File: src/rtl/user_rd_arbiter.sv
// Round-robin arbiter that shares one credit-limited read request channel among
// N_REQ requesters and steers returned read beats back to the owner of the head request.
module user_rd_arbiter #(
  parameter int unsigned N_REQ         = 4,
  parameter int unsigned DATA_BITS     = 512,
  parameter int unsigned LEN_BITS      = 28,
  parameter int unsigned VADDR_BITS    = 48,
  parameter int unsigned N_OUTSTANDING = 8,
  localparam int unsigned ID_BITS      = (N_REQ > 1) ? $clog2(N_REQ) : 1
) (
  input  logic                        aclk,
  input  logic                        aresetn,
  input  logic [N_REQ-1:0]            s_req_valid,
  output logic [N_REQ-1:0]            s_req_ready,
  input  logic [N_REQ*VADDR_BITS-1:0] s_req_vaddr,
  input  logic [N_REQ*LEN_BITS-1:0]   s_req_len,
  output logic                        m_req_valid,
  input  logic                        m_req_ready,
  output logic [VADDR_BITS-1:0]       m_req_vaddr,
  output logic [LEN_BITS-1:0]         m_req_len,
  output logic [ID_BITS-1:0]          m_req_id,
  input  logic                        rxfer,
  output logic                        rd_sel_valid,
  output logic [ID_BITS-1:0]          rd_sel,
  output logic                        rd_last,
  output logic                        err_underflow
);

  localparam int unsigned BEAT_LOG  = $clog2(DATA_BITS / 8);
  localparam int unsigned CNT_BITS  = LEN_BITS - BEAT_LOG;
  localparam int unsigned CRED_BITS = $clog2(N_OUTSTANDING + 1);
  localparam int unsigned QA_BITS   = (N_OUTSTANDING > 1) ? $clog2(N_OUTSTANDING) : 1;

  typedef enum logic {ST_IDLE, ST_READ} state_t;

  logic [VADDR_BITS-1:0] req_vaddr [N_REQ];
  logic [LEN_BITS-1:0]   req_len   [N_REQ];

  for (genvar g = 0; g < N_REQ; g++) begin : g_unpack
    assign req_vaddr[g] = s_req_vaddr[g*VADDR_BITS +: VADDR_BITS];
    assign req_len[g]   = s_req_len[g*LEN_BITS +: LEN_BITS];
  end

  logic [ID_BITS-1:0]   ptr_q;
  logic [ID_BITS-1:0]   win_id;
  logic                 win_found;
  logic [LEN_BITS-1:0]  win_len;
  logic [LEN_BITS-1:0]  win_len_m1;
  logic [CNT_BITS-1:0]  win_beats_m1;
  logic [CRED_BITS-1:0] cred_q;
  logic [CRED_BITS-1:0] q_count;
  logic [QA_BITS-1:0]   q_wr;
  logic [QA_BITS-1:0]   q_rd;
  logic [ID_BITS-1:0]   q_id  [N_OUTSTANDING];
  logic [CNT_BITS-1:0]  q_bm1 [N_OUTSTANDING];
  logic                 q_empty;
  logic                 q_full;
  logic                 out_free;
  logic                 cred_ok;
  logic                 accept;
  logic                 push;
  logic                 pop;
  logic                 retire;
  logic                 uflow;
  state_t               state_q, state_d;
  logic [CNT_BITS-1:0]  cnt_q, cnt_d;
  logic [ID_BITS-1:0]   sel_d;

  // First valid requester at or after the priority pointer, wrapping.
  always_comb begin
    int unsigned idx;
    idx       = 0;
    win_found = 1'b0;
    win_id    = '0;
    for (int unsigned k = 0; k < N_REQ; k++) begin
      idx = 32'(ptr_q) + k;
      if (idx >= N_REQ) idx = idx - N_REQ;
      if (!win_found && s_req_valid[ID_BITS'(idx)]) begin
        win_found = 1'b1;
        win_id    = ID_BITS'(idx);
      end
    end
  end

  assign win_len      = req_len[win_id];
  assign win_len_m1   = win_len - LEN_BITS'(1);
  assign win_beats_m1 = CNT_BITS'(win_len_m1 >> BEAT_LOG);

  assign q_empty  = (q_count == '0);
  assign q_full   = (q_count == CRED_BITS'(N_OUTSTANDING));
  assign out_free = !m_req_valid || m_req_ready;
  assign cred_ok  = (cred_q < CRED_BITS'(N_OUTSTANDING)) || retire;
  assign accept   = aresetn && win_found && out_free && !q_full && cred_ok;
  assign push     = accept && (win_len != '0);

  always_comb begin
    s_req_ready = '0;
    if (accept) s_req_ready[win_id] = 1'b1;
  end

  always_ff @(posedge aclk) begin
    if (!aresetn) begin
      ptr_q <= '0;
    end else if (accept) begin
      ptr_q <= (win_id == ID_BITS'(N_REQ - 1)) ? '0 : win_id + ID_BITS'(1);
    end
  end

  // Output stage: a zero-length accept only lets a draining request leave.
  always_ff @(posedge aclk) begin
    if (!aresetn) begin
      m_req_valid <= 1'b0;
    end else if (push) begin
      m_req_valid <= 1'b1;
    end else if (m_req_ready) begin
      m_req_valid <= 1'b0;
    end
  end

  always_ff @(posedge aclk) begin
    if (push) begin
      m_req_vaddr <= req_vaddr[win_id];
      m_req_len   <= win_len;
      m_req_id    <= win_id;
    end
  end

  always_ff @(posedge aclk) begin
    if (!aresetn) begin
      cred_q <= '0;
    end else if (push && !retire) begin
      cred_q <= cred_q + CRED_BITS'(1);
    end else if (retire && !push) begin
      cred_q <= cred_q - CRED_BITS'(1);
    end
  end

  // In-order queue of {id, beats_m1} for issued requests.
  function automatic logic [QA_BITS-1:0] q_next(input logic [QA_BITS-1:0] p);
    return (p == QA_BITS'(N_OUTSTANDING - 1)) ? '0 : p + QA_BITS'(1);
  endfunction

  always_ff @(posedge aclk) begin
    if (!aresetn) begin
      q_wr    <= '0;
      q_rd    <= '0;
      q_count <= '0;
    end else begin
      if (push) q_wr <= q_next(q_wr);
      if (pop)  q_rd <= q_next(q_rd);
      if (push && !pop)      q_count <= q_count + CRED_BITS'(1);
      else if (pop && !push) q_count <= q_count - CRED_BITS'(1);
    end
  end

  always_ff @(posedge aclk) begin
    if (push) begin
      q_id[q_wr]  <= win_id;
      q_bm1[q_wr] <= win_beats_m1;
    end
  end

  always_ff @(posedge aclk) begin
    if (!aresetn) begin
      state_q       <= ST_IDLE;
      cnt_q         <= '0;
      rd_sel        <= '0;
      rd_sel_valid  <= 1'b0;
      rd_last       <= 1'b0;
      err_underflow <= 1'b0;
    end else begin
      state_q       <= state_d;
      cnt_q         <= cnt_d;
      rd_sel        <= sel_d;
      rd_sel_valid  <= (state_d == ST_READ);
      rd_last       <= (state_d == ST_READ) && (cnt_d == '0);
      err_underflow <= err_underflow || uflow;
    end
  end

  // Head tracking: retiring the last beat reloads from the queue without a bubble.
  always_comb begin
    state_d = state_q;
    cnt_d   = cnt_q;
    sel_d   = rd_sel;
    pop     = 1'b0;
    retire  = 1'b0;
    uflow   = 1'b0;
    case (state_q)
      ST_IDLE: begin
        uflow = rxfer;
        if (!q_empty) begin
          pop     = 1'b1;
          cnt_d   = q_bm1[q_rd];
          sel_d   = q_id[q_rd];
          state_d = ST_READ;
        end
      end
      ST_READ: begin
        if (rxfer) begin
          if (cnt_q != '0) begin
            cnt_d = cnt_q - CNT_BITS'(1);
          end else begin
            retire = 1'b1;
            if (!q_empty) begin
              pop   = 1'b1;
              cnt_d = q_bm1[q_rd];
              sel_d = q_id[q_rd];
            end else begin
              state_d = ST_IDLE;
            end
          end
        end
      end
      default: state_d = ST_IDLE;
    endcase
  end

endmodule

File: config.mk
export PLATFORM = ihp-sg13g2
export DESIGN_NAME = user_rd_arbiter
export DESIGN_NICKNAME = d
export VERILOG_FILES = /design/src/rtl/user_rd_arbiter.sv
export SDC_FILE = /design/constraint.sdc
export NUM_CORES = 1
export LEC_CHECK = 0
export BUFFER_PORTS_ARGS = -buffer_cell sg13g2_buf_2
export CORE_MARGIN = 20
export CORE_UTILIZATION = 50
export CTS_CLUSTER_DIAMETER = 120
export CTS_CLUSTER_SIZE = 5
export DETAILED_ROUTE_END_ITERATION = 12
export PLACE_DENSITY = 0.74
export SYNTH_ARGS = -nofsm -noshare
export SYNTH_HDL_FRONTEND = slang
export SYNTH_SLANG_ARGS = --single-unit
export TNS_END_PERCENT = 20
File: constraint.sdc
create_clock -name aclk -period 3.4 [get_ports aclk]
set_input_delay 0.17 -clock aclk [delete_from_list [all_inputs] [get_ports aclk]]
set_output_delay 0.17 -clock aclk [all_outputs]
set_load 0.01 [all_outputs]
File: ihp-sg13g2_excerpts/config.mk
# Some lines of ihp-sg13g2/config.mk
# A value set with ?= is a default, which the design's own settings replace.
export DONT_USE_CELLS += \
sg13g2_lgcp_1 \
sg13g2_sighold \
sg13g2_slgcp_1 \
sg13g2_dfrbp_2
export CORE_MARGIN ?= 17.5
export PLACE_DENSITY ?= 0.65
export MIN_ROUTING_LAYER    ?= Metal2
export MAX_ROUTING_LAYER    ?= Metal5
File: ihp-sg13g2_excerpts/tech.lef
# Some lines of ihp-sg13g2/lef/sg13g2_tech.lef
LAYER Metal1
  TYPE ROUTING ;
  DIRECTION HORIZONTAL ;
  PITCH 0.42 ;
  WIDTH 0.16 ;
END Metal1
LAYER Metal2
  TYPE ROUTING ;
  DIRECTION VERTICAL ;
  PITCH 0.48 ;
  WIDTH 0.20 ;
END Metal2
LAYER Metal3
  TYPE ROUTING ;
  DIRECTION HORIZONTAL ;
  PITCH 0.42 ;
  WIDTH 0.20 ;
END Metal3
LAYER Metal4
  TYPE ROUTING ;
  DIRECTION VERTICAL ;
  PITCH 0.48 ;
  WIDTH 0.20 ;
END Metal4
LAYER Metal5
  TYPE ROUTING ;
  DIRECTION HORIZONTAL ;
  PITCH 0.42 ;
  WIDTH 0.20 ;
END Metal5
# Some lines of ihp-sg13g2/lef/sg13g2_stdcell.lef
SITE CoreSite
  CLASS CORE ;
  SIZE 0.48 BY 3.78 ;
END CoreSite
File: ihp-sg13g2_excerpts/setRC.tcl
# Some lines of ihp-sg13g2/setRC.tcl
# Resistance in kohm and capacitance in pF, per um of wire. Final timing uses extracted values instead.
set_layer_rc -layer Metal2 -resistance 2.53519E-03 -capacitance 1.69121E-04
set_layer_rc -layer Metal3 -resistance 1.54329E-03 -capacitance 1.82832E-04
set_layer_rc -layer Metal4 -resistance 6.31424E-04 -capacitance 1.66454E-04
set_layer_rc -layer Metal5 -resistance 6.84051E-04 -capacitance 8.57431E-05
set_wire_rc -signal -resistance 2.07259E-03 -capacitance 1.73072E-04
set_wire_rc -clock -resistance 2.48603E-03 -capacitance 1.44812E-04
File: ihp-sg13g2_excerpts/cells.lib
/* Parts of the Liberty data used for synthesis and timing (excerpt, values as in the source). It
   holds, for a selection of cell families, the type with the most instances after synthesis of run
   1. Some cells of the worst setup path after synthesis of run 1 are included. Some of that path's
   arcs have their delay table, with only the index points near the path's slews and loads. Of an
   arc's conditions, only those that set its delay on the path are kept. Everything else is left
   out. */
/* ihp-sg13g2/lib/sg13g2_stdcell_typ_1p20V_25C.lib */
library (sg13g2_stdcell_typ_1p20V_25C) {
  delay_model : table_lookup;
  capacitive_load_unit (1,pf);
  leakage_power_unit : "1pW";
  time_unit : "1ns";
  voltage_unit : "1V";
  nom_temperature : 25;
  nom_voltage : 1.2;
  operating_conditions (sg13g2_stdcell_typ_1p20V_25C) {
    process : 1;
    temperature : 25;
    voltage : 1.2;
  }
  lu_table_template (TIMING_DELAY_7x7ds1) {
    variable_1 : input_net_transition;
    variable_2 : total_output_net_capacitance;
  }
  cell (sg13g2_a221oi_1) {
    area : 14.5152;
    pin (Y) {
      direction : "output";
      function : "!((A1*A2)+(B1*B2)+C1)";
      max_capacitance : 0.3;
      timing () {
        related_pin : "A2";
        timing_sense : negative_unate;
        timing_type : combinational;
        when : "(A1 * B1 * !B2 * !C1)";
        cell_rise (TIMING_DELAY_7x7ds1) {
          index_1 ("0.0186, 0.0966");
          index_2 ("0.001, 0.0234");
          values ( \
            "0.118621, 0.318279", \
            "0.148888, 0.349803" \
          );
        }
      }
    }
    pin (A1) {
      direction : "input";
      capacitance : 0.00296655;
      rise_capacitance : 0.00294125;
      fall_capacitance : 0.00299185;
    }
    pin (A2) {
      direction : "input";
      capacitance : 0.00300247;
      rise_capacitance : 0.00305076;
      fall_capacitance : 0.00295419;
    }
    pin (B1) {
      direction : "input";
      capacitance : 0.00292453;
      rise_capacitance : 0.00291621;
      fall_capacitance : 0.00293285;
    }
    pin (B2) {
      direction : "input";
      capacitance : 0.00302059;
      rise_capacitance : 0.00308525;
      fall_capacitance : 0.00295594;
    }
    pin (C1) {
      direction : "input";
      capacitance : 0.0028559;
      rise_capacitance : 0.00293337;
      fall_capacitance : 0.00277843;
    }
  }
  cell (sg13g2_buf_1) {
    area : 7.2576;
    cell_leakage_power : 110.317;
    pin (X) {
      direction : "output";
      function : "A";
      max_capacitance : 0.3;
    }
    pin (A) {
      direction : "input";
      capacitance : 0.00226339;
      rise_capacitance : 0.00229273;
      fall_capacitance : 0.00223405;
    }
  }
  cell (sg13g2_buf_16) {
    area : 45.36;
    pin (X) {
      direction : "output";
      function : "A";
      max_capacitance : 4.8;
      timing () {
        related_pin : "A";
        timing_sense : positive_unate;
        timing_type : combinational;
        cell_rise (TIMING_DELAY_7x7ds1) {
          index_1 ("0.0186, 0.0966, 0.174");
          index_2 ("0.001, 0.3744");
          values ( \
            "0.0559696, 0.129942", \
            "0.09361, 0.168776", \
            "0.118026, 0.195208" \
          );
        }
      }
    }
    pin (A) {
      direction : "input";
      capacitance : 0.0170499;
      rise_capacitance : 0.0173358;
      fall_capacitance : 0.016764;
    }
  }
  cell (sg13g2_dfrbpq_1) {
    area : 48.9888;
    cell_leakage_power : 510.516;
    pin (Q) {
      direction : "output";
      function : "IQ";
      max_capacitance : 0.3;
      timing () {
        related_pin : "CLK";
        timing_sense : non_unate;
        timing_type : rising_edge;
        cell_fall (TIMING_DELAY_7x7ds1) {
          index_1 ("0.0186, 0.0966");
          index_2 ("0.001, 0.0234");
          values ( \
            "0.154285, 0.209118", \
            "0.191894, 0.246853" \
          );
        }
      }
    }
    pin (CLK) {
      direction : "input";
      capacitance : 0.00276968;
      rise_capacitance : 0.00296935;
      fall_capacitance : 0.00253673;
    }
    pin (D) {
      direction : "input";
      capacitance : 0.00141962;
      rise_capacitance : 0.00140953;
      fall_capacitance : 0.00142972;
    }
    pin (RESET_B) {
      direction : "input";
      capacitance : 0.00508666;
      rise_capacitance : 0.00509659;
      fall_capacitance : 0.00507838;
    }
    ff (IQ,IQN) {
      clear : "RESET_B'";
      clocked_on : "CLK";
      next_state : "D";
    }
  }
  cell (sg13g2_mux2_1) {
    area : 18.144;
    cell_leakage_power : 246.339;
    pin (X) {
      direction : "output";
      function : "(!S*A0)+(S*A1)";
      max_capacitance : 0.3;
    }
    pin (A0) {
      direction : "input";
      capacitance : 0.00278055;
      rise_capacitance : 0.00282301;
      fall_capacitance : 0.00273808;
    }
    pin (A1) {
      direction : "input";
      capacitance : 0.00288461;
      rise_capacitance : 0.0029269;
      fall_capacitance : 0.00284232;
    }
    pin (S) {
      direction : "input";
      capacitance : 0.00505031;
      rise_capacitance : 0.00509659;
      fall_capacitance : 0.00500403;
    }
  }
  cell (sg13g2_nand2_2) {
    area : 10.8864;
    pin (Y) {
      direction : "output";
      function : "!(A*B)";
      max_capacitance : 0.6;
      timing () {
        related_pin : "B";
        timing_sense : negative_unate;
        timing_type : combinational;
        cell_fall (TIMING_DELAY_7x7ds1) {
          index_1 ("0.174, 0.3294");
          index_2 ("0.001, 0.0468, 0.078");
          values ( \
            "0.0707263, 0.201703, 0.271956", \
            "0.0874377, 0.253501, 0.332187" \
          );
        }
      }
    }
    pin (A) {
      direction : "input";
      capacitance : 0.00559162;
      rise_capacitance : 0.00568422;
      fall_capacitance : 0.00549903;
    }
    pin (B) {
      direction : "input";
      capacitance : 0.00571313;
      rise_capacitance : 0.00595231;
      fall_capacitance : 0.00547395;
    }
  }
  cell (sg13g2_nor3_2) {
    area : 16.3296;
    pin (Y) {
      direction : "output";
      function : "!(A+B+C)";
      max_capacitance : 0.6;
      timing () {
        related_pin : "B";
        timing_sense : negative_unate;
        timing_type : combinational;
        cell_rise (TIMING_DELAY_7x7ds1) {
          index_1 ("0.0186, 0.0966");
          index_2 ("0.001, 0.0468, 0.078");
          values ( \
            "0.0646975, 0.269395, 0.406645", \
            "0.0892436, 0.298488, 0.43628" \
          );
        }
      }
    }
    pin (A) {
      direction : "input";
      capacitance : 0.00575969;
      rise_capacitance : 0.00569391;
      fall_capacitance : 0.00582547;
    }
    pin (B) {
      direction : "input";
      capacitance : 0.0057518;
      rise_capacitance : 0.00575015;
      fall_capacitance : 0.00575344;
    }
    pin (C) {
      direction : "input";
      capacitance : 0.00557185;
      rise_capacitance : 0.00574315;
      fall_capacitance : 0.00540054;
    }
  }
  cell (sg13g2_o21ai_1) {
    area : 9.072;
    cell_leakage_power : 126.64;
    pin (Y) {
      direction : "output";
      function : "!((A1+A2)*B1)";
      max_capacitance : 0.3;
      timing () {
        related_pin : "B1";
        timing_sense : negative_unate;
        timing_type : combinational;
        when : "(!A1 * A2)";
        cell_fall (TIMING_DELAY_7x7ds1) {
          index_1 ("0.0186, 0.0966");
          index_2 ("0.001, 0.0234");
          values ( \
            "0.0305325, 0.125421", \
            "0.0513187, 0.164905" \
          );
        }
      }
    }
    pin (A1) {
      direction : "input";
      capacitance : 0.00337155;
      rise_capacitance : 0.00346418;
      fall_capacitance : 0.00327892;
    }
    pin (A2) {
      direction : "input";
      capacitance : 0.0033406;
      rise_capacitance : 0.00352754;
      fall_capacitance : 0.00315366;
    }
    pin (B1) {
      direction : "input";
      capacitance : 0.00320963;
      rise_capacitance : 0.00329962;
      fall_capacitance : 0.00311964;
    }
  }
  cell (sg13g2_or4_1) {
    area : 14.5152;
    pin (X) {
      direction : "output";
      function : "(A+B+C+D)";
      max_capacitance : 0.3;
      timing () {
        related_pin : "A";
        timing_sense : positive_unate;
        timing_type : combinational;
        cell_fall (TIMING_DELAY_7x7ds1) {
          index_1 ("0.0186, 0.0966");
          index_2 ("0.001, 0.0234, 0.039");
          values ( \
            "0.186325, 0.273292, 0.314355", \
            "0.21251, 0.299456, 0.341238" \
          );
        }
      }
    }
    pin (A) {
      direction : "input";
      capacitance : 0.00258785;
      rise_capacitance : 0.00260102;
      fall_capacitance : 0.00257468;
    }
    pin (B) {
      direction : "input";
      capacitance : 0.00249715;
      rise_capacitance : 0.00253225;
      fall_capacitance : 0.00246206;
    }
    pin (C) {
      direction : "input";
      capacitance : 0.00246439;
      rise_capacitance : 0.00251537;
      fall_capacitance : 0.00241342;
    }
    pin (D) {
      direction : "input";
      capacitance : 0.00238229;
      rise_capacitance : 0.00248657;
      fall_capacitance : 0.00227801;
    }
  }
}
The excerpt's cells in the synthesized netlist of run 1
{ "synth_cells_by_type": {"columns": ["cell_type", "count", "total_area_um2"], "rows": [
  ["dfrbpq_1", 317, 15529.4],
  ["mux2_1", 288, 5225.5],
  ["buf_1", 76, 551.6],
  ["o21ai_1", 45, 408.2],
  ["buf_16", 11, 499.0],
  ["nor3_2", 6, 98.0],
  ["a221oi_1", 6, 87.1],
  ["or4_1", 5, 72.6],
  ["nand2_2", 1, 10.9],
  ["other types (27)", 518, 8928.3],
  ["total", 1273, 31410.5]
]} }

Slew, load and delay along the worst setup path after synthesis of run 1
No wires, ideal clock.
{ "synth_launch": {"path_kind": "flip-flop to flip-flop", "launch_clock_arrival_ns": 0.0000} }
{ "synth_arcs": {"columns": ["cell_type", "pins", "edges", "input_transition_ns", "fanout", "load_cap_pF", "cell_delay_ns", "out_arrival_ns"], "rows": [
  ["dfrbpq_1", "CLK -> Q", "rise -> fall", 0.0000, 1, 0.0036, 0.1515, 0.1515],
  ["buf_4", "A -> X", "fall -> fall", 0.0218, 5, 0.0137, 0.0728, 0.2243],
  ["or4_1", "A -> X", "fall -> fall", 0.0258, 2, 0.0055, 0.2062, 0.4306],
  ["or3_1", "B -> X", "fall -> fall", 0.0501, 1, 0.0036, 0.1480, 0.5786],
  ["buf_4", "A -> X", "fall -> fall", 0.0360, 6, 0.0190, 0.0834, 0.6619],
  ["nor4_2", "C -> Y", "fall -> rise", 0.0301, 6, 0.0220, 0.2213, 0.8832],
  ["nand2_2", "B -> Y", "rise -> fall", 0.2481, 1, 0.0036, 0.0869, 0.9701],
  ["buf_4", "A -> X", "fall -> fall", 0.0498, 7, 0.0194, 0.0903, 1.0604],
  ["a221oi_1", "A2 -> Y", "fall -> rise", 0.0308, 1, 0.0039, 0.1489, 1.2092],
  ["buf_4", "A -> X", "rise -> rise", 0.1188, 8, 0.0271, 0.1429, 1.3521],
  ["o21ai_1", "B1 -> Y", "rise -> fall", 0.0477, 1, 0.0036, 0.0498, 1.4020],
  ["buf_4", "A -> X", "fall -> fall", 0.0449, 4, 0.0332, 0.0975, 1.4995],
  ["buf_16", "A -> X", "fall -> fall", 0.0405, 10, 0.0480, 0.0820, 1.5814],
  ["nor3_2", "B -> Y", "fall -> rise", 0.0256, 1, 0.0087, 0.1014, 1.6828],
  ["buf_8", "A -> X", "rise -> rise", 0.0996, 6, 0.0551, 0.1161, 1.7990],
  ["buf_16", "A -> X", "rise -> rise", 0.0436, 10, 0.0510, 0.0780, 1.8770],
  ["mux2_1", "S -> X", "rise -> fall", 0.0277, 1, 0.0014, 0.1438, 2.0207]
]} }
{ "synth_path_end": {"arrival_time_ns": 2.0207, "required_ns": 3.2779, "slack_ns": 1.2572} }

==> results of run 1 <==
## cell families (layout without fill, tap and decap cells)
group                  Yosys count  count (layout)  share of synthesized area (%)
flip-flops                     317             317                           49.4
buffers and inverters          172             635                           6.90
XOR/XNOR                        26              26                           1.20
multiplexers                   412             412                           31.7
other                            1             317                         0.0231
AO/OA/AOI/OAI                  100             100                           3.12
AND/OR/NAND/NOR                245             245                           7.64
## placed cells by master, fill, tap and decap left out, types with 6 or more instances in the layout
cell,n
nor2_1,44
o21ai_1,45
nand2_1,34
xnor2_1,11
buf_1,96
nand2b_1,19
tiehi,317
or3_1,10
a21oi_1,33
nor4_1,17
nor2b_1,9
inv_1,19
mux2_1,288
xor2_1,15
buf_4,8
nor4_2,10
a221oi_1,6
buf_16,80
a21o_1,6
nor3_1,24
a22oi_1,10
or2_1,9
dfrbpq_1,317
nor3_2,6
mux4_1,124
and2_1,23
buf_2,423
nand3_1,19
## layer usage
metal	wire length, microns	global-route usage (%)	up-vias
Metal1	-	-	6327
Metal2	40200	28.8	5911
Metal3	32400	17.8	350
Metal4	2710	0.314	6
Metal5	149	0.0729	-
## per-stage QoR
step	cell area (sq um)	hold slack, ps	util (%)
after floorplan	33700	287	-
after global placement	36300	274	59.2
after detailed placement	36300	280	59.2
after CTS	40100	79.4	65.2
after global routing	40100	78.9	65.3
final	40100	123	65.3
## report_power, final
part / switching [mW] / internal [mW]
logic: 1.59 / 1.84
clock network: 1.37 / 3.45
registers: 0.445 / 6.53
## sequential cells by signal (all words and copies together) (netlist names), named ones only
name	count
q_bm1	176
m_req_vaddr	48
m_req_len	28
cnt_q	22
q_id	16
cred_q	4
q_count	4
q_rd	3
q_wr	3
m_req_id	2
ptr_q	2
rd_sel	2
err_underflow	1
m_req_valid	1
rd_last	1
state_q	1
## final timing paths
path                            slack [ps]  cells after the start         endpoint             from
worst max register to register         280                     13      q_bm1[7][5]         ptr_q[1]
worst max-delay path                   280                     13      q_bm1[7][5]         ptr_q[1]
worst min-delay path                   120                      3  m_req_vaddr[45]  s_req_vaddr[93]
worst min register to register         280                      2      m_req_id[0]      m_req_id[0]
## critical path, stage by stage, from the launching register on
cell and delay [ps]:
dfrbpq_1 190, a21oi_1 80, o21ai_1 80, a22oi_1 260
buf_4 250, buf_1 250, mux4_1 220, nor4_2 200
buf_1 160, nand3_1 290, buf_1 240, buf_1 130
xnor2_1 440, mux2_1 200
## area by class of cell
| type | instances | area, sq um |
|---|---|---|
| clock buffers | 82 | 3680 |
| inverters | 20 | 111 |
| multi-input cells | 783 | 13700 |
| fillers | 2741 | 21400 |
| flip-flops and latches | 317 | 15500 |
| repair buffers | 533 | 4770 |
| tie cells | 317 | 2300 |
## repair_timing
action / 4_1_cts / 5_1_grt
hold buffers: 3 / 0
setup buffers: 0 / 1
endpoints found under the setup margin: 0 / 10
hold endpoints to repair: 4 / 0
==> metrics.yaml, run 1 <==
setup_path:
  path_class: "reg -> reg"
  cp_max_fo: 8
  cp.required_ps: 3660
  cp.arrival_ps: 3380
  start_kind: "flip-flop"
  cp-end-kind: "flip-flop"
floorplan:
  die_h_microns: 291
  start_util_pct: 51.1
  tapCellCount: 0
  dieWidth_microns: 291
  core_sq_um: 61400
  ioPinCount: 400
  placementRows: 65
  dieArea_sq_um: 84500
timing:
  rsz0062_at_grt: "no"
  relSlewSlack_pct: 74.0
  slew_violations: 0
  fmax_ghz: 0.320
  drv_fanout: 1
  finClkSkew_ps: 8.44
  tns_ps: 0
  finalCriticalPeriod_ps: 3120
  setup_ws_ps: 280
  fin_crit_sh_pct: 91.8
  hold_viol: 0
  worst_pin_slew_ps: 651
  final-setup-viol-count: 0
global_routing:
  grt_max_degree: 17
  grt.overflow.total: 0
  grt_pass1_vias: 13400
  grt_use_total_pct: 11.5
  antenna_found_initial: 0
  grt_pass1_wl_microns: 109000
power:
  peakVddDrop_uv: 22900
  power_density_nw_per_um2: 380
  leakage_nw: 1670
  finalPower_mw: 15.2
clock_network:
  cts.sinks: 317
  cts.clk_slew.worst_paths_ps: 20
  clkLatencyLatePin_ps: 390
  htree_levels: 4
  cts_resized: 0
  cts_root_buf: "buf_8"
  clockBufferDepth: 3
  cts_tree: "done"
  cts_buffers: 81
final_layout:
  finalNetCount: 2365
  drive_above_1_share_pct: 26.0
  syn2layout_area_growth_pct: 27.6
  insertedDiodeCount: 0
  finalNonFillerCells: 2052
routing:
  ant_nets: 0
  via_per_inst: 6.14
  routed-via-count: 12600
  finalWirelength_microns: 75500
  drc: 0
  wl_per_cell_microns: 36.8
  drt_iter0_markers: 719
  dr.pass1.iters: 4
logic_synthesis:
  yosys.area.top_type: "dfrbpq_1"
  ys_seq_elements: 317
  yosysTopAreaCellShare_pct: 49.4
  syn_avg_cell_area_sq_um: 24.7
  synth.distinct_cells: 36
  synthesis.area_sq_um: 31400
  yosysWarnings: 1
  yosys-top-cells-area: "dfrbpq_1 49%, mux2_1 17%, mux4_1 15%"
  synth_commonest_cells: "317 x dfrbpq_1, 288 x mux2_1, 124 x mux4_1, 76 x buf_1, 45 x o21ai_1"
  ys_seq_area_share_pct: 49.4
  synthFlopType: "dfrbpq_1"
  post-synth-top-count-cell: "dfrbpq_1"
  synthCells: 1273
run:
  maxCapViolCount: 0
placement:
  port_buffers: 399
  placed_cells: 1966
  globalplace.congestion: 0.652
  pre_cts_ws_ps: 197
  post-dp-hpwl_microns: 61300
status:
  violations: "max-fanout violations"
  outcome: "finished, violations left"
worst_hold_path:
  holdCritPathClass: "in -> reg"
Power figures use the tool's default switching activity.
==> run 2: changes to the inputs <==
--- a/config.mk
+++ b/config.mk
@@ -7,11 +7,11 @@
 export LEC_CHECK = 0
 export BUFFER_PORTS_ARGS = -buffer_cell sg13g2_buf_2
 export CORE_MARGIN = 20
-export CORE_UTILIZATION = 50
+export CORE_UTILIZATION = 30
 export CTS_CLUSTER_DIAMETER = 120
 export CTS_CLUSTER_SIZE = 5
 export DETAILED_ROUTE_END_ITERATION = 12
-export PLACE_DENSITY = 0.74
+export PLACE_DENSITY = 0.48
 export SYNTH_ARGS = -nofsm -noshare
 export SYNTH_HDL_FRONTEND = slang
 export SYNTH_SLANG_ARGS = --single-unit
==> run 2 against run 1 <==
Against the previous run: the flow still finishes with violations (max-fanout violations); final area is essentially flat; cell count grew 0.34%; combinational power up 3%; total power rose by 0.92%; global-route usage is 3.6 points lower; clock-buffer cell count did not move; register-to-register slack better by 160 ps; critical path depth did not move; first-iteration DRC count decreased by 33%; clock skew is 15 ps higher; critical endpoint is now q_bm1[1][11].
==> metrics.yaml, run 2 (synthesis gave the netlist of run 1 again) <==
routing:
  via_per_inst: 5.83
  routed-via-count: 12000
  route.metal4.wl_microns: 850
  drc: 0
  drt-metal2-wl_microns: 41800
  wl_metal3_microns: 37900
  wl_per_cell_microns: 39.1
  dr.pass1.iters: 4
  drt_iter0_markers: 479
  finalWirelength_microns: 80600
  ant_nets: 0
floorplan:
  dieWidth_microns: 364
  die_h_microns: 364
  dieArea_sq_um: 132000
  ioPinCount: 400
  placementRows: 84
  core_sq_um: 103000
  start_util_pct: 30.6
  tapCellCount: 0
final_layout:
  top_register: "q_bm1"
  final_cell_mix: "422 x buf_2, 317 x dfrbpq_1, 317 x tiehi, 288 x mux2_1, 124 x mux4_1"
  largest_register_ffs: 176
  reg.largest.list: "q_bm1: 176 flops, m_req_vaddr: 48 flops, m_req_len: 28 flops"
  insertedDiodeCount: 0
  finalNonFillerCells: 2059
  syn2layout_area_growth_pct: 27.7
  drive_above_1_share_pct: 25.7
  final_design_area_no_fill_sq_um: 40100
  final_common_cell: "buf_2"
  finalNetCount: 2372
  final_util_pct: 39.1
timing:
  worst_pin_slew_ps: 537
  setup_ws_ps: 438
  tns_ps: 0
  fmax_ghz: 0.338
  finClkSkew_ps: 23.1
  final-setup-viol-count: 0
  slew_violations: 0
  finalCriticalPeriod_ps: 2960
  worst_hold_slack_ps: 85.4
  drv_fanout: 1
  hold_viol: 0
  relSlewSlack_pct: 78.6
  fin_crit_sh_pct: 87.1
  rsz0062_at_grt: "no"
global_routing:
  antenna_found_initial: 0
  grt_pass1_wl_microns: 114000
  grt_use_total_pct: 7.92
  grt_max_degree: 17
  grt_pass1_vias: 13500
  grt.overflow.total: 0
clock_network:
  clockBufferDepth: 3
  cts_root_buf: "buf_16"
  cts.sinks: 317
  cts_tree: "done"
  cts.clk_slew.worst_paths_ps: 20
  htree_levels: 4
  cts_resized: 0
  cts_buffers: 81
  clkLatencyLatePin_ps: 330
placement:
  placed_cells: 1967
  port_buffers: 399
  post-dp-hpwl_microns: 65700
  globalplace.congestion: 0.660
  post_dp_cell_area_sq_um: 36300
  pre_cts_ws_ps: 2.14
status:
  violations: "max-fanout violations"
  outcome: "finished, violations left"
setup_path:
  cp_max_fo: 8
  path_class: "reg -> reg"
  r2r-end: "q_bm1[1][11]"
  reg2reg_from: "ptr_q[0]"
  cp-end-kind: "flip-flop"
  reg2reg_slack_ps: 440
  start_kind: "flip-flop"
  cp.arrival_ps: 3160
  r2r_cells: 13
  cp.required_ps: 3590
run:
  maxCapViolCount: 0
power:
  peakVddDrop_uv: 17600
  leakage_nw: 4190
  finalPower_mw: 15.4
  power_density_nw_per_um2: 383
worst_hold_path:
  hold_path_startpoint: "m_req_ready"
  min_path_cells: 3
  holdCritPathClass: "in -> reg"
  hold_end: "m_req_valid"
## run 2: changes by cell type in the layout (fill, tap and decap cells not counted)
cell           before  now
buf_1              96  110
buf_16             80   81
buf_2             423  422
buf_4               8    4
buf_8               5    4
dlygate4sd3_1       3    1
## run 2: worst max path at each step
stage / from / endpoint / slack [ps] / cells after the start
after CTS: cnt_q[3] / q_bm1[0][4] / 20 / 10
after global placement: cnt_q[2] / q_bm1[1][7] / -60 / 10
after global routing: cnt_q[2] / m_req_len[22] / 140 / 12
after detailed placement: cnt_q[3] / q_bm1[1][7] / 2 / 10
final: ptr_q[0] / q_bm1[1][11] / 440 / 13
after floorplan: cnt_q[2] / q_bm1[2][10] / 1260 / 16
## run 2: area by class of cell
class                   instances  area [sq um]
repair buffers                540          4770
flip-flops and latches        317         15500
multi-input cells             783         13700
tie cells                     317          2300
clock buffers                  82          3700
inverters                      20           111
fillers                      6200         62500
## run 2: critical path: stages, from the launching register on
cell      delay, ps
dfrbpq_1        200
nor2b_1          60
nor4_2          150
a21o_1          320
buf_2           270
mux4_1          380
nor3_1          160
nand4_1         200
o21ai_1         200
buf_1           250
nor4_2          110
buf_1           120
buf_1           230
mux2_1          190
## run 2: timing repair
| action | CTS | global route |
|---|---|---|
| hold endpoints to repair | 1 | 0 |
| setup endpoints to repair | 3 | 119 |
| setup buffers | 3 | 6 |
| hold buffers | 1 | 0 |
| pin swaps | 1 | 2 |
## run 2: metal layers
metal | track usage (%) | vias up | part of all wire (%)
Metal3 | 13.7 | 115 | 47
Metal4 | 0.0383 | 0 | 1.1
Metal5 | 0 | - | 0
Metal2 | 18.4 | 5538 | 52
Metal1 | - | 6342 | -
## run 2: report_power, final
group	internal, mW	switching, mW
combinational	1.85	1.67
clock	3.47	1.41
sequential	6.53	0.439
total	11.9	3.52
==> run 3: changes to the inputs <==
--- a/config.mk
+++ b/config.mk
@@ -6,7 +6,7 @@
 export NUM_CORES = 1
 export LEC_CHECK = 0
 export BUFFER_PORTS_ARGS = -buffer_cell sg13g2_buf_2
-export CORE_MARGIN = 20
+export CORE_MARGIN = 17
 export CORE_UTILIZATION = 30
 export CTS_CLUSTER_DIAMETER = 120
 export CTS_CLUSTER_SIZE = 5
==> run 3 against run 2 <==
Against the previous run: the flow still finishes with violations (max-fanout violations); critical path depth down 1; register-to-register slack worse by 190 ps; wire length down 0.66%; final area about the same; cell count about the same; clock power about the same; maximum frequency down 5.9%; via count up 0.73%; core utilization down 0.44 points; clock skew down 9.2 ps; die area down 3.3%; sequential cell count unchanged; largest cell class unchanged.
==> metrics.yaml, run 3 (synthesis gave the netlist of run 1 again) <==
timing:
  finClkSkew_ps: 13.9
  final-setup-viol-count: 0
  worst_hold_slack_ps: 67.5
  relSlewSlack_pct: 71.7
  drv_fanout: 1
  slew_violations: 0
  hold_viol: 0
  worst_pin_slew_ps: 710
  finalCriticalPeriod_ps: 3150
  fmax_ghz: 0.318
  fin_crit_sh_pct: 92.6
  rsz0062_at_grt: "yes"
setup_path:
  cp-end-kind: "flip-flop"
  r2r_cells: 12
  slowest_stage: "nor4_2"
  cp_top_family: "simple AND/OR/NAND/NOR gates"
  cp_num_buf_inv: 5
  cp-endpoint: "m_req_vaddr[46]"
  cp_common_cell: "buf_1"
  cp.required_ps: 3600
  start_kind: "flip-flop"
  crit_start: "cnt_q[10]"
  max_stage_delay_ps: 410
  cp.arrival_ps: 3340
  path_class: "reg -> reg"
  cp_cell_sequence: "or3_1, nand3b_1, nor4_2, nand2_2, a221oi_1, buf_1, inv_2, a21oi_1, buf_2, buf_8, buf_1, mux2_1"
  r2r-end: "m_req_vaddr[46]"
  reg2reg_slack_ps: 250
  reg2reg_from: "cnt_q[10]"
  cp_max_fo: 8
  crit_cells: 12
run:
  maxCapViolCount: 0
placement:
  post-dp-hpwl_microns: 65000
  port_buffers: 399
  placed_cells: 1970
  globalplace.congestion: 0.685
final_layout:
  reg.largest.list: "q_bm1: 176 flops, m_req_vaddr: 48 flops, m_req_len: 28 flops"
  fillers: 6325
  finalNonFillerCells: 2058
  multi_input_area_sq_um: 13700
  final_common_cell: "buf_2"
  finalNetCount: 2371
  top_register: "q_bm1"
  syn2layout_area_growth_pct: 27.8
  insertedDiodeCount: 0
  seqCellArea_sq_um: 15500
  final_cell_mix: "424 x buf_2, 317 x dfrbpq_1, 317 x tiehi, 288 x mux2_1, 124 x mux4_1"
  drive_above_1_share_pct: 25.9
  largest_register_ffs: 176
global_routing:
  grt_use_total_pct: 8.12
  grt_pass1_wl_microns: 113000
  grt_max_degree: 17
  grt_pass1_vias: 13300
  grt.overflow.total: 0
  antenna_found_initial: 0
floorplan:
  dieWidth_microns: 358
  ioPinCount: 400
  tapCellCount: 0
  die_h_microns: 358
  core_sq_um: 104000
  dieArea_sq_um: 128000
  placementRows: 85
  start_util_pct: 30.3
clock_network:
  cts_root_buf: "buf_16"
  clkLatencyLatePin_ps: 330
  cts.sinks: 317
  hold_buffers: 0
  cts_tree: "done"
  htree_levels: 4
  cts.clk_slew.worst_paths_ps: 20
  clockBufferDepth: 3
  cts_buffers: 81
routing:
  routed-via-count: 12100
  drt_iter0_markers: 531
  wl_metal3_microns: 38300
  dr.pass1.iters: 4
  wl_per_cell_microns: 38.9
  finalWirelength_microns: 80100
  drc: 0
  drt-metal2-wl_microns: 41100
  route.metal4.wl_microns: 690
  via_per_inst: 5.87
  ant_nets: 0
power:
  p_sw_mw: 3.51
  pwr-share-clk_pct: 31.7
  power_density_nw_per_um2: 383
  peakVddDrop_uv: 8600
  seqPwrFrac_pct: 45.5
  leakage_nw: 4260
  p_int_mw: 11.8
  switching_share_pct: 22.9
  power_frac_comb_pct: 22.8
status:
  violations: "max-fanout violations"
  outcome: "finished, violations left"
worst_hold_path:
  holdCritPathClass: "in -> reg"
==> run 3: changes by cell type in the layout (fill, tap and decap cells not counted), sizes merged <==
| cell | change |
|---|---|
| dlygate4sd3 | -1 |
==> run 3: routing by layer <==
metal,vias to the layer above,share of wire [%],track usage (%)
Metal1,6336,-,-
Metal4,2,0.86,0.0330
Metal2,5609,51,18.5
Metal3,136,48,14.3
Metal5,-,0.049,0
==> run 3: tightest hold or removal path, delay by kind of cell <==
kind	cells	cell delay (ps)
and+or+nand+nor	1	30
buffers and inverters	1	80
AOI/OAI and AO/OA	1	70
==> run 3: worst min path at each step <==
stage                  startpoint       endpoint  slack [ps]  cells past startpoint
floorplan               cnt_q[16]      cnt_q[16]         290                      2
global placement    m_req_len[16]  m_req_len[16]         280                      2
detailed placement  err_underflow  err_underflow         280                      2
CTS                         rxfer  err_underflow           4                      3
global route                rxfer  err_underflow          30                      3
finish                      rxfer  err_underflow          70                      3
==> run 3: final cells by class <==
class	count	area share [%]
tie cells	317	5.73
flip-flops and latches	317	38.7
inverters	20	0.276
repair buffers	539	11.9
multi-input cells	783	34.2
clock buffers	82	9.21
==> run 3: through the flow <==
step | cell area, sq um | setup TNS, ps | utilization [%] | power (mW) | setup WS, ps
floorplan | 33700 | 0 | - | 9.37 | 1260
finish | 40100 | 0 | 38.7 | 15.4 | 252
detailed placement | 36300 | 0 | 35.0 | 10.5 | 16.7
CTS | 40000 | -0.772 | 38.6 | 15.5 | -0.772
global route | 40100 | -1520 | 38.7 | 16.0 | -77.9
global placement | 36300 | -2030 | 35.0 | 10.5 | -89.5
==> run 3: timing repair <==
item / in CTS / in global routing
setup buffers: 2 / 4
pin swaps: 1 / 10
setup endpoints to repair: 6 / 183
gates cloned: 0 / 0
resized for setup: 0 / 13
==> run 3: power groups by stage <==
stage	Combinational [mW]	Sequential (mW)	Clock (mW)
finish	3.50	6.99	4.88
detailed placement	3.51	7.03	0
floorplan	2.51	6.86	0
global placement	3.51	7.02	0
global route	3.80	7.09	5.10
CTS	3.52	7.00	4.94
